File: config.mk
export PLATFORM = ihp-sg13g2
export DESIGN_NAME = data_ram_access_unit
export DESIGN_NICKNAME = d
export VERILOG_FILES = /design/src/rtl/data_ram_pkg.sv /design/src/rtl/data_ram_bounds_check.sv /design/src/rtl/data_ram_access_unit.sv
export SDC_FILE = /design/constraint.sdc
export NUM_CORES = 1
export LEC_CHECK = 0
export ABC_AREA = 1
export BUFFER_PORTS_ARGS = -buffer_cell sg13g2_buf_2
export CORE_AREA = 20 20 148 164
export DETAILED_ROUTE_END_ITERATION = 7
export DIE_AREA = 0 0 168 184
export GPL_ROUTABILITY_DRIVEN = 1
export HOLD_SLACK_MARGIN = 0.03
export PLACE_DENSITY = 0.78
export SETUP_SLACK_MARGIN = 0.1
export SLEW_MARGIN = 25
export SYNTH_ARGS = -nofsm -noshare
export SYNTH_HDL_FRONTEND = slang
export SYNTH_SLANG_ARGS = --single-unit
File: constraint.sdc
create_clock -name clock -period 2.34 [get_ports clock]
set_clock_uncertainty 0.05 [all_clocks]
set_input_delay 0.468 -clock clock [delete_from_list [all_inputs] [get_ports clock]]
set_output_delay 0.468 -clock clock [all_outputs]
set_load 0.05 [all_outputs]
File: src/rtl/data_ram_pkg.sv
// rtl/data_ram_pkg.sv - shared widths, op encodings and state encoding for the data RAM port
package data_ram_pkg;

    localparam int DATA_WIDTH  = 32;
    localparam int ADDR_WIDTH  = 10;
    localparam int MEM_WORDS   = 121;
    localparam int MAX_BURST   = 8;
    localparam int COUNT_WIDTH = 4;

    typedef enum logic [1:0] {
        OP_LOAD     = 2'b00,
        OP_STORE    = 2'b01,
        OP_FILL     = 2'b10,
        OP_RESERVED = 2'b11
    } reqOp_t;

    typedef enum logic [2:0] {
        IDLE,
        WRITE,
        READ,
        RESP,
        FAULT
    } unitState_t;

endpackage

File: src/rtl/data_ram_bounds_check.sv
// rtl/data_ram_bounds_check.sv - effective address and range/op legality check for one request
module data_ram_bounds_check
    import data_ram_pkg::*;
(
    input  logic [ADDR_WIDTH-1:0]  base,
    input  logic [ADDR_WIDTH-1:0]  offset,
    input  logic [COUNT_WIDTH-1:0] count,
    input  logic [1:0]             op,
    output logic [ADDR_WIDTH-1:0]  ea,
    output logic                   fault
);

    localparam int AW1 = ADDR_WIDTH + 1;
    localparam logic [AW1-1:0] LAST_WORD = AW1'(MEM_WORDS - 1);

    logic           isBurst;
    logic           countBad;
    logic [AW1-1:0] lastAddr;

    // The burst end is computed one bit wider so an end past 2^ADDR_WIDTH cannot alias low.
    always_comb begin
        ea       = base + offset;
        isBurst  = (op == OP_LOAD) || (op == OP_FILL);
        countBad = (count == '0) || (count > COUNT_WIDTH'(MAX_BURST));
        lastAddr = {1'b0, ea} + AW1'(count) - AW1'(1);
        fault    = (op == OP_RESERVED)
                || ({1'b0, ea} > LAST_WORD)
                || (isBurst && (countBad || (lastAddr > LAST_WORD)));
    end

endmodule

File: src/rtl/data_ram_access_unit.sv
// rtl/data_ram_access_unit.sv - load/store/fill initiator for the data RAM with streamed load responses
module data_ram_access_unit
    import data_ram_pkg::*;
(
    input  logic                   clock,
    input  logic                   reset,
    input  logic                   reqValid,
    output logic                   reqReady,
    input  logic [1:0]             reqOp,
    input  logic [ADDR_WIDTH-1:0]  reqBase,
    input  logic [ADDR_WIDTH-1:0]  reqOffset,
    input  logic [COUNT_WIDTH-1:0] reqCount,
    input  logic [DATA_WIDTH-1:0]  reqData,
    output logic                   respValid,
    input  logic                   respReady,
    output logic [DATA_WIDTH-1:0]  respData,
    output logic                   respLast,
    output logic                   done,
    output logic                   fault,
    output logic [DATA_WIDTH-1:0]  ramDataC,
    output logic [ADDR_WIDTH-1:0]  ramAddress,
    output logic                   ramWriteEnable,
    input  logic [DATA_WIDTH-1:0]  ramDataOutput
);

    unitState_t             state, stateNext;
    logic [COUNT_WIDTH-1:0] remaining, remainingNext;
    logic [ADDR_WIDTH-1:0]  addressNext;
    logic [DATA_WIDTH-1:0]  writeDataNext;
    logic                   writeEnableNext;
    logic [DATA_WIDTH-1:0]  respDataNext;
    logic                   respValidNext;
    logic                   respLastNext;
    logic                   doneNext;
    logic                   faultNext;
    logic [ADDR_WIDTH-1:0]  ea;
    logic                   checkFault;

    data_ram_bounds_check u_boundsCheck (
        .base   (reqBase),
        .offset (reqOffset),
        .count  (reqCount),
        .op     (reqOp),
        .ea     (ea),
        .fault  (checkFault)
    );

    assign reqReady = (state == IDLE);

    always_comb begin
        stateNext       = state;
        remainingNext   = remaining;
        addressNext     = ramAddress;
        writeDataNext   = ramDataC;
        writeEnableNext = 1'b0;
        respDataNext    = respData;
        respValidNext   = respValid;
        respLastNext    = respLast;
        doneNext        = 1'b0;
        faultNext       = 1'b0;

        unique case (state)
            IDLE: begin
                if (reqValid) begin
                    if (checkFault) begin
                        stateNext = FAULT;
                    end else begin
                        addressNext   = ea;
                        writeDataNext = reqData;
                        // A store is a one-word fill; its count input is don't-care.
                        remainingNext = (reqOp == OP_STORE) ? COUNT_WIDTH'(1) : reqCount;
                        if (reqOp == OP_LOAD) begin
                            stateNext = READ;
                        end else begin
                            writeEnableNext = 1'b1;
                            stateNext       = WRITE;
                        end
                    end
                end
            end
            WRITE: begin
                if (remaining > COUNT_WIDTH'(1)) begin
                    writeEnableNext = 1'b1;
                    addressNext     = ramAddress + ADDR_WIDTH'(1);
                    remainingNext   = remaining - COUNT_WIDTH'(1);
                end else begin
                    doneNext  = 1'b1;
                    stateNext = IDLE;
                end
            end
            READ: begin
                respDataNext  = ramDataOutput;
                respValidNext = 1'b1;
                respLastNext  = (remaining == COUNT_WIDTH'(1));
                stateNext     = RESP;
            end
            RESP: begin
                if (respReady) begin
                    respValidNext = 1'b0;
                    respLastNext  = 1'b0;
                    if (remaining > COUNT_WIDTH'(1)) begin
                        addressNext   = ramAddress + ADDR_WIDTH'(1);
                        remainingNext = remaining - COUNT_WIDTH'(1);
                        stateNext     = READ;
                    end else begin
                        doneNext  = 1'b1;
                        stateNext = IDLE;
                    end
                end
            end
            FAULT: begin
                doneNext  = 1'b1;
                faultNext = 1'b1;
                stateNext = IDLE;
            end
            default: stateNext = IDLE;
        endcase
    end

    always_ff @(posedge clock or negedge reset) begin
        if (!reset) begin
            state          <= IDLE;
            remaining      <= '0;
            ramAddress     <= '0;
            ramDataC       <= '0;
            ramWriteEnable <= 1'b0;
            respData       <= '0;
            respValid      <= 1'b0;
            respLast       <= 1'b0;
            done           <= 1'b0;
            fault          <= 1'b0;
        end else begin
            state          <= stateNext;
            remaining      <= remainingNext;
            ramAddress     <= addressNext;
            ramDataC       <= writeDataNext;
            ramWriteEnable <= writeEnableNext;
            respData       <= respDataNext;
            respValid      <= respValidNext;
            respLast       <= respLastNext;
            done           <= doneNext;
            fault          <= faultNext;
        end
    end

endmodule
==> results.py, run 1 <==
metrics = {
    "detailed_routing": {
        "wl_per_cell_um": 25.7,
        "drc": 0,
        "ant_nets": 0,
        "num_vias": 4373,
        "viasPerCell": 5.56,
        "drt-initial-drc-count": 205,
        "drt_wl_total_mm": 20.2,
        "first_pass_iters": 4,
    },
    "clocking": {
        "cts_hold_buf": 0,
        "clk-insertion-delay-late_ns": 0.30,
        "tritoncts": "built",
        "cts_max_level": 4,
        "clk_pin_slew_ns": 0.03,
        "ctsLongestPathBuffers": 2,
        "root_buffer": "buf_8",
        "cts_buffers": 17,
        "clkSinkCount": 86,
    },
    "floorplan": {
        "die_y_um": 184,
        "tap_cells": 0,
        "die_area_um2": 30900,
        "core_area_um2": 17900,
        "fp-row-count": 37,
        "initial_core_util": 0.455,
        "ios": 174,
        "die_w_um": 168,
    },
    "worst_setup_path": {
        "end_kind": "flop",
        "criticalPathCategory": "input pin to flop",
        "worstPathArrival_ns": 2.39,
        "critical_path_required_ns": 2.46,
        "path_max_fanout": 8,
        "crit_path_start_kind": "input pin",
    },
    "timing": {
        "finalWorstSetupSlack_ns": 0.0726,
        "hold_ws_ns": 0.237,
        "fin_crit_sh": 0.969,
        "hold_violations": 0,
        "fin_crit_ns": 2.27,
        "final_max_slew_viol_count": 0,
        "fin_setup_tns_ns": 0,
        "max_freq_mhz": 441,
        "rsz0062_at_grt": "yes",
        "finalSetupViolations": 0,
        "max_slew.worst_pin.slew_ns": 0.350,
        "fanout_violations": 1,
        "max-slew-margin-rel": 0.861,
    },
    "grt": {
        "grt_usage": 0.0831,
        "grt_pass1_wl_mm": 29.0,
        "grt_max_degree": 17,
        "antenna_found_initial": 0,
        "gr-total-overflow": 0,
        "grt_pass1_vias": 4288,
    },
    "yosys": {
        "synth.net_count": 598,
        "synth_warnings": 1,
        "seq_area_frac_synth": 0.518,
        "synthDistinctLibCells": 27,
        "postSynthCellCount": 504,
        "ys_seq_elements": 86,
        "syn_avg_cell_area_um2": 16.1,
        "syn-cell-area_um2": 8130,
    },
    "final_layout": {
        "layout_common_cells": "183 x buf_2, 86 x dfrbpq_1, 81 x buf_1",
        "antennaDiodeCount": 0,
        "syn_to_final_growth_pct": 43.2,
        "drive_gt1_frac": 0.384,
        "layout_commonest_cell": "buf_2",
        "multi_input_area_um2": 3710,
        "regArea_um2": 4210,
        "fin_cells": 786,
        "fin_nets": 872,
        "fin_util": 0.652,
        "fillCellCount": 895,
    },
    "place": {
        "io_buffers": 173,
        "place_inst": 746,
        "routabilityCongestion": 0.588,
        "dpl_worst_slack_ns": -0.165,
        "dp_hpwl_mm": 15.9,
    },
    "worst_hold_path": {
        "hold_path.class": "flop to flop",
    },
    "run": {
        "maxCapViolations": 0,
    },
    "power": {
        "p_per_area_nw_per_um2": 659,
        "peakVddDrop_v": 0.0129,
        "power.leakage_nw": 483,
    },
    "status": {
        "violations": "fanout limit",
        "run_status": "complete, but fails checks",
    },
}
layer usage:
layer / global-route usage / vias to the layer above / routed length, um
Metal1: - / 2290 / -
Metal2: 0.216 / 1976 / 11000
Metal3: 0.127 / 107 / 8620
Metal4: 0 / 0 / 580
Metal5: 0 / - / 0
critical path, cell delays in order:
cell      delay (ns)
buf_16          0.06
nor2_2          0.06
buf_2           0.09
inv_2           0.03
a21oi_2         0.05
nand2b_1        0.09
buf_1           0.08
nand3_1         0.06
nand3_1         0.12
a21oi_2         0.12
inv_2           0.04
a21oi_2         0.09
buf_1           0.09
nor2b_2         0.03
nand2_1         0.04
nand3_1         0.12
a21oi_2         0.09
nand2_2         0.06
nand2_2         0.04
nand2_2         0.08
inv_4           0.05
nand3_1         0.11
buf_8           0.13
buf_16          0.09
nand2_1         0.04
nand2_1         0.05
power breakdown:
part           total, mW  internal, mW  switching, mW
Clock               1.51          1.04          0.471
Combinational       2.93         0.990           1.94
Sequential          3.23          2.94          0.290
Total               7.68          4.97           2.70
cells in the mapped netlist, drive strengths merged:
cell      n  share of area
a21o      1         0.0016
a21oi    18          0.021
a22oi     5         0.0067
and2      2         0.0022
buf      25          0.031
dfrbpq   86           0.52
inv      37          0.026
mux2     32          0.071
nand2   143           0.13
nand2b    6         0.0067
nand3    20          0.022
nand4    34          0.046
nor2     35          0.032
nor2b     4         0.0049
nor3      9          0.010
o21ai    23          0.026
xnor2    13          0.023
xor2     11          0.020
cells by family after synthesis:
family | count (synthesis) | share of synthesized area
xor gates and xnor gates | 24 | 0.0429
and+or+nand+nor | 253 | 0.256
DFF | 86 | 0.518
muxes | 32 | 0.0714
buffers and inverters | 62 | 0.0567
AOI/OAI and AO/OA | 47 | 0.0547
layout make-up:
| type | count | area share |
|---|---|---|
| multi-input cells | 356 | 0.319 |
| flip-flops and latches | 86 | 0.362 |
| repair buffers | 280 | 0.232 |
| inverters | 37 | 0.0184 |
| clock inverters | 10 | 0.00468 |
| clock buffers | 17 | 0.0644 |
path summary, 6_finish.rpt:
kind	to	cells past startpoint	slack (ns)	startpoint
max	ramDataC[29]$_DFFE_PN0P_	26	0.07	reqOffset[1]
min	ramDataC[25]$_DFFE_PN0P_	2	0.24	ramDataC[25]$_DFFE_PN0P_
max reg2reg	ramAddress[9]$_DFFE_PN0P_	13	0.63	ramAddress[0]$_DFFE_PN0P_
min reg2reg	ramDataC[25]$_DFFE_PN0P_	2	0.24	ramDataC[25]$_DFFE_PN0P_
max in group asynchronous	respData[20]$_DFFE_PN0P_	4	1.25	reset
min in group asynchronous	ramDataC[29]$_DFFE_PN0P_	1	0.36	reset
registers in the layout (all words and copies together) (netlist names):
register        flops
done                1
fault               1
ramAddress         10
ramDataC           32
ramWriteEnable      1
remaining           4
respData           32
respLast            1
respValid           1
state               3
through the flow:
stage | area, um2 | power, mW
floorplan | 8190 | 5.12
global placement | 10300 | 5.90
detailed placement | 10300 | 5.98
CTS | 11100 | 7.51
global route | 11600 | 7.98
finish | 11600 | 7.68
repair_timing:
| item | in CTS | in global routing |
|---|---|---|
| setup endpoints to repair | 0 | 48 |
| setup buffers | 0 | 13 |
| resized for setup | 0 | 93 |
(Power assumes the default switching activity.)
==> run 2, diff against run 1 <==
--- a/config.mk
+++ b/config.mk
@@ -7,13 +7,12 @@
 export LEC_CHECK = 0
 export ABC_AREA = 1
 export BUFFER_PORTS_ARGS = -buffer_cell sg13g2_buf_2
-export CORE_AREA = 20 20 148 164
+export CORE_AREA = 20 20 137 152
 export DETAILED_ROUTE_END_ITERATION = 7
-export DIE_AREA = 0 0 168 184
+export DIE_AREA = 0 0 157 172
 export GPL_ROUTABILITY_DRIVEN = 1
 export HOLD_SLACK_MARGIN = 0.03
-export PLACE_DENSITY = 0.78
-export SETUP_SLACK_MARGIN = 0.1
+export PLACE_DENSITY = 0.87
 export SLEW_MARGIN = 25
 export SYNTH_ARGS = -nofsm -noshare
 export SYNTH_HDL_FRONTEND = slang
==> constraint.sdc (replaced) <==
create_clock -name clock -period 2.8 [get_ports clock]
set_clock_uncertainty 0.05 [all_clocks]
set_input_delay 0.56 -clock clock [delete_from_list [all_inputs] [get_ports clock]]
set_output_delay 0.56 -clock clock [all_outputs]
set_load 0.05 [all_outputs]
==> run 2 against run 1 <==
The run still ends with fanout limit unresolved. Via count down 6.4%. Worst hold slack worse by 0.0020 ns. Clock power down 50%. Clock-buffer cell count unchanged. Largest power group unchanged.
==> results.py, run 2 (synthesized netlist as in run 1, its figures left out) <==
metrics = {
    "timing": {
        "max_slew.worst_pin.slew_ns": 0.410,
        "fin_setup_tns_ns": 0,
        "finalSetupViolations": 0,
        "final_max_slew_viol_count": 0,
        "hold_violations": 0,
        "fin_crit_sh": 0.877,
        "hold_ws_ns": 0.235,
        "max_freq_mhz": 407,
        "finalWorstSetupSlack_ns": 0.345,
        "fanout_violations": 1,
        "max-slew-margin-rel": 0.836,
        "rsz0062_at_grt": "no",
        "fin_crit_ns": 2.46,
    },
    "worst_setup_path": {
        "worst_path_max_delay_cell": "a21oi_1",
        "cp_top_family": "simple AND/OR/NAND/NOR gates",
        "crit_path_start_kind": "input pin",
        "timing.rr.start": "state[2]$_DFFE_PN0P_",
        "cp_slowest_stage_delay_ns": 0.17,
        "worstPathArrival_ns": 2.61,
        "rr_endpoint": "respData[6]$_DFFE_PN0P_",
        "crit_path_frequent_cell": "nand2_1",
        "end_kind": "flop",
        "rrSetupSlack_ns": 0.95,
        "path_max_fanout": 8,
        "reg2regPathDepth": 9,
        "path_buf_inv": 5,
        "crit_chain": "buf_2, nor2_2, o21ai_1, nand2_2, nand2_1, nand2_1, nand3_1, a21oi_1, inv_1, a21oi_1, nand2_1, nand3_1, nor2_1, nor2_1, xnor2_1, nand2_1, nand2_2, nand2_2, inv_4, nand3_1, buf_2, buf_1, nand2_1, nand2_1",
        "critical_path_required_ns": 2.96,
        "criticalPathCategory": "input pin to flop",
    },
    "floorplan": {
        "fp-row-count": 34,
        "die_w_um": 157,
        "core_area_um2": 15000,
        "tap_cells": 0,
        "die_area_um2": 27000,
        "die_y_um": 172,
        "ios": 174,
        "initial_core_util": 0.542,
    },
    "final_layout": {
        "fin_nets": 810,
        "layout_common_cells": "181 x buf_2, 132 x nand2_1, 86 x dfrbpq_1",
        "syn_to_final_growth_pct": 25.9,
        "fin_cells": 724,
        "drive_gt1_frac": 0.296,
        "top_regs": "ramDataC: 32 flops, respData: 32 flops, ramAddress: 10 flops",
        "layout_commonest_cell": "buf_2",
        "final_area_um2": 10200,
        "fin_util": 0.683,
        "antennaDiodeCount": 0,
    },
    "place": {
        "routabilityCongestion": 0.551,
        "dpl_worst_slack_ns": 0.00971,
        "dpl_cell_area_um2": 9790,
        "place_inst": 697,
        "io_buffers": 173,
        "dp_hpwl_mm": 15.2,
    },
    "detailed_routing": {
        "drt_wl_total_mm": 18.3,
        "ant_nets": 0,
        "drt-initial-drc-count": 202,
        "wl_metal2_mm": 9.56,
        "wl_metal3_mm": 8.20,
        "wl_per_cell_um": 25.2,
        "first_pass_iters": 4,
        "drc": 0,
        "num_vias": 4092,
        "wl_metal4_um": 500,
        "viasPerCell": 5.65,
    },
    "power": {
        "peakVddDrop_v": 0.0141,
        "power.leakage_nw": 368,
        "p_total_mw": 5.65,
        "p_per_area_nw_per_um2": 552,
    },
    "clocking": {
        "clk_pin_slew_ns": 0.03,
        "cts_buffers": 17,
        "tritoncts": "built",
        "clk-insertion-delay-late_ns": 0.33,
        "cts_hold_buf": 0,
        "ctsLongestPathBuffers": 2,
        "root_buffer": "buf_4",
        "clkSinkCount": 86,
        "postCtsSetupRepairBufs": 0,
        "cts_max_level": 4,
        "ctsResizeCount": 0,
    },
    "grt": {
        "grt_usage": 0.0917,
        "grt_pass1_wl_mm": 27.8,
        "grt_max_degree": 17,
        "grt_pass1_vias": 4093,
        "antenna_found_initial": 0,
        "gr-total-overflow": 0,
    },
    "worst_hold_path": {
        "hold_end": "ramDataC[28]$_DFFE_PN0P_",
        "hold_path.class": "flop to flop",
        "hp-start": "ramDataC[28]$_DFFE_PN0P_",
        "holdPathStages": 2,
    },
    "status": {
        "violations": "fanout limit",
        "run_status": "complete, but fails checks",
    },
    "run": {
        "maxCapViolations": 0,
    },
}
run 2: cell types whose count changed in the layout (fill, tap and decap cells not counted), sizes merged:
cell / before / now
buf: 297 / 235
run 2: power by group:
part           internal, mW  switching [mW]  total, mW
clock network         0.441           0.307      0.748
registers              2.46           0.224       2.68
logic                 0.680            1.54       2.22
run 2: worst max path at each step:
stage / startpoint / endpoint / cells past startpoint
after floorplan: reqOffset[0] / remaining[2]$_DFFE_PN0P_ / 23
after global placement: reqOffset[0] / ramDataC[26]$_DFFE_PN0P_ / 25
after detailed placement: reqBase[1] / ramDataC[5]$_DFFE_PN0P_ / 24
after CTS: reqBase[1] / ramDataC[5]$_DFFE_PN0P_ / 24
after global routing: reqBase[1] / ramDataC[5]$_DFFE_PN0P_ / 24
final: reqBase[1] / ramDataC[18]$_DFFE_PN0P_ / 24
run 2: layout make-up:
cell class | count | area [um2]
clock inverter | 10 | 54.4
clock buffer | 17 | 392
sequential | 86 | 4210
inverter | 37 | 209
multi-input combinational | 356 | 3450
fill | 707 | 4760
timing repair buffer | 218 | 1910
run 2: worst register-to-register path, stage delays in order (launching register included):
cell and delay (ns):
dfrbpq_1 0.21, nor2_1 0.13, inv_1 0.07, nor2_1 0.07, nand2_1 0.07, nand2_1 0.09, nor2_1 0.35, buf_2 0.23
buf_1 0.23, mux2_1 0.22
run 2: layer usage:
layer   track usage  vias up  part of all wire
Metal1            -     2167                 -
Metal2        0.236     1840              0.52
Metal3        0.141       82              0.45
Metal4      0.00224        3             0.027
Metal5            0        -           0.00093
==> run 3, diff against run 2 <==
--- a/config.mk
+++ b/config.mk
@@ -5,14 +5,14 @@
 export SDC_FILE = /design/constraint.sdc
 export NUM_CORES = 1
 export LEC_CHECK = 0
-export ABC_AREA = 1
+export ABC_AREA = 0
 export BUFFER_PORTS_ARGS = -buffer_cell sg13g2_buf_2
-export CORE_AREA = 20 20 137 152
+export CORE_AREA = 20 20 144 159
 export DETAILED_ROUTE_END_ITERATION = 7
-export DIE_AREA = 0 0 157 172
+export DIE_AREA = 0 0 164 179
 export GPL_ROUTABILITY_DRIVEN = 1
 export HOLD_SLACK_MARGIN = 0.03
-export PLACE_DENSITY = 0.87
+export PLACE_DENSITY = 0.85
 export SLEW_MARGIN = 25
 export SYNTH_ARGS = -nofsm -noshare
 export SYNTH_HDL_FRONTEND = slang
==> run 3 against run 2 <==
The run still ends with fanout limit unresolved. Design area up 8.2%. Total power down 6.0%. Register-to-register slack better by 0.04 ns. Clock power about the same. Worst hold slack better by 0.017 ns. Critical path depth down 8. Largest power group unchanged.
==> results.py, run 3 <==
metrics = {
    "yosys": {
        "synth_commonest_cells": "86 x dfrbpq_1, 69 x mux2_1, 42 x o21ai_1, 38 x nand2_1, 28 x nor2_1",
        "synth_warnings": 1,
        "synth_top_area_share": 0.462,
        "postSynthCellCount": 513,
        "seq_area_frac_synth": 0.462,
        "syn-cell-area_um2": 9110,
        "synth.net_count": 607,
        "syn_avg_cell_area_um2": 17.8,
        "yosysTopAreaCell": "dfrbpq_1",
        "synthDistinctLibCells": 36,
        "synth_ff_type": "dfrbpq_1",
        "synth_area_leaders": "dfrbpq_1 46%, mux2_1 14%, o21ai_1 4.2%",
        "ys_seq_elements": 86,
        "yosysMostFrequentCell": "dfrbpq_1",
    },
    "final_layout": {
        "multi_input_area_um2": 4210,
        "regArea_um2": 4210,
        "syn_to_final_growth_pct": 21.5,
        "drive_gt1_frac": 0.290,
        "top_regs": "ramDataC: 32 flops, respData: 32 flops, ramAddress: 10 flops",
        "layout_common_cells": "176 x buf_2, 86 x dfrbpq_1, 69 x mux2_1",
        "final_area_um2": 11100,
        "fin_cells": 730,
        "layout_commonest_cell": "buf_2",
        "fin_util": 0.657,
        "fillCellCount": 790,
        "antennaDiodeCount": 0,
        "fin_nets": 816,
    },
    "power": {
        "power.leakage_nw": 446,
        "peakVddDrop_v": 0.00751,
        "p_per_area_nw_per_um2": 480,
        "p_total_mw": 5.31,
    },
    "worst_setup_path": {
        "cp_top_family": "compound AO/OA/AOI/OAI gates",
        "path_buf_inv": 4,
        "critical_path_required_ns": 2.96,
        "crit_chain": "buf_2, a21o_2, a221oi_1, buf_1, o21ai_1, a221oi_1, mux2_1, nand3_1, a22oi_1, or3_1, nand3b_1, a21o_2, nor2_2, buf_8, buf_2, mux2_1",
        "cp_slowest_stage_delay_ns": 0.24,
        "path_max_fanout": 7,
        "worstPathArrival_ns": 2.70,
        "worst_path_max_delay_cell": "a221oi_1",
        "crit_path_start_kind": "input pin",
        "end_kind": "flop",
        "criticalPathCategory": "input pin to flop",
        "rrSetupSlack_ns": 0.99,
    },
    "run": {
        "maxCapViolations": 0,
    },
    "floorplan": {
        "ios": 174,
        "initial_core_util": 0.541,
        "die_y_um": 179,
        "die_w_um": 164,
        "fp-row-count": 36,
        "die_area_um2": 29400,
        "core_area_um2": 16900,
        "tap_cells": 0,
    },
    "clocking": {
        "cts_hold_buf": 0,
        "clk-insertion-delay-late_ns": 0.33,
        "cts_max_level": 4,
        "cts_buffers": 17,
        "ctsResizeCount": 0,
        "clkSinkCount": 86,
        "ctsLongestPathBuffers": 2,
        "tritoncts": "built",
        "clk_pin_slew_ns": 0.03,
        "root_buffer": "buf_4",
        "postCtsSetupRepairBufs": 0,
    },
    "place": {
        "dpl_cell_area_um2": 10600,
        "io_buffers": 173,
        "dpl_worst_slack_ns": -0.0533,
        "routabilityCongestion": 0.525,
        "place_inst": 703,
        "dp_hpwl_mm": 17.3,
    },
    "detailed_routing": {
        "highest_layer": "Metal4",
        "viasPerCell": 6.33,
        "first_pass_iters": 4,
        "drc": 0,
        "num_vias": 4623,
        "wl_per_cell_um": 29.4,
        "wl_metal2_mm": 11.5,
        "ant_nets": 0,
        "drt_wl_total_mm": 21.5,
        "wl_metal3_mm": 9.31,
        "wl_metal4_um": 622,
        "drt-initial-drc-count": 354,
    },
    "worst_hold_path": {
        "hold_path.class": "flop to flop",
    },
    "timing": {
        "fanout_violations": 1,
        "max_slew.worst_pin.slew_ns": 0.405,
        "fin_crit_ns": 2.54,
        "max_freq_mhz": 394,
        "hold_violations": 0,
        "max-slew-margin-rel": 0.838,
        "final_max_slew_viol_count": 0,
        "rsz0062_at_grt": "no",
        "finalWorstSetupSlack_ns": 0.264,
        "hold_ws_ns": 0.252,
        "fin_crit_sh": 0.906,
        "finalSetupViolations": 0,
        "fin_setup_tns_ns": 0,
    },
    "grt": {
        "grt_max_degree": 17,
        "antenna_found_initial": 0,
        "grt_pass1_vias": 4675,
        "grt_pass1_wl_mm": 32.0,
        "grt_usage": 0.0963,
        "gr-total-overflow": 0,
    },
    "status": {
        "run_status": "complete, but fails checks",
        "violations": "fanout limit",
    },
}
run 3: cell types whose count changed in the layout (fill, tap and decap cells not counted), moves of 10 or more:
cell,delta
a21o_1,+12
a21oi_1,+10
a221oi_1,+12
a22oi_1,+15
mux2_1,+37
nand2_1,-94
nand2_2,-11
nand4_1,-30
o21ai_1,+19
run 3: layout make-up:
| class | instances | share of cell area |
|---|---|---|
| Timing Repair Buffer | 226 | 0.186 |
| Multi-Input combinational cell | 365 | 0.380 |
| Sequential cell | 86 | 0.381 |
| Clock buffer | 17 | 0.0354 |
| Clock inverter | 10 | 0.00492 |
| Inverter | 26 | 0.0128 |
run 3: where the power goes:
part | switching [mW] | internal [mW]
logic | 1.34 | 0.642
registers | 0.201 | 2.38
clock network | 0.306 | 0.441
run 3: kinds of logic (layout without fill, tap and decap cells):
logic type,count (synthesis),after routing,synth area share
mux,69,69,0.137
compound gates,120,120,0.139
flops,86,86,0.462
simple gates,159,159,0.158
xor+xnor,17,17,0.0271
buf+inv,62,279,0.0755
run 3: per-layer routing:
layer | up-vias | GRT usage
Metal5 | - | 0
Metal4 | 0 | 0.000783
Metal3 | 127 | 0.143
Metal2 | 2176 | 0.255
Metal1 | 2320 | -
run 3: worst reg2reg max path: cells and delay by family, from the launching register on:
family,cells,stage delay [ns]
compound gates,4,0.46
buf+inv,3,0.48
flops,1,0.23
simple gates,2,0.47
run 3: path summary, 6_finish.rpt:
| kind | cells past startpoint | end | from |
|---|---|---|---|
| setup / recovery | 16 | ramDataC[0]$_DFFE_PN0P_ | reqOffset[1] |
| hold / removal | 2 | respLast$_DFFE_PN0P_ | respLast$_DFFE_PN0P_ |
| setup reg to reg | 9 | remaining[1]$_DFFE_PN0P_ | state[0]$_DFFE_PN0P_ |
| hold reg to reg | 2 | respLast$_DFFE_PN0P_ | respLast$_DFFE_PN0P_ |
| max in group asynchronous | 4 | ramDataC[17]$_DFFE_PN0P_ | reset |
| min in group asynchronous | 1 | respData[11]$_DFFE_PN0P_ | reset |
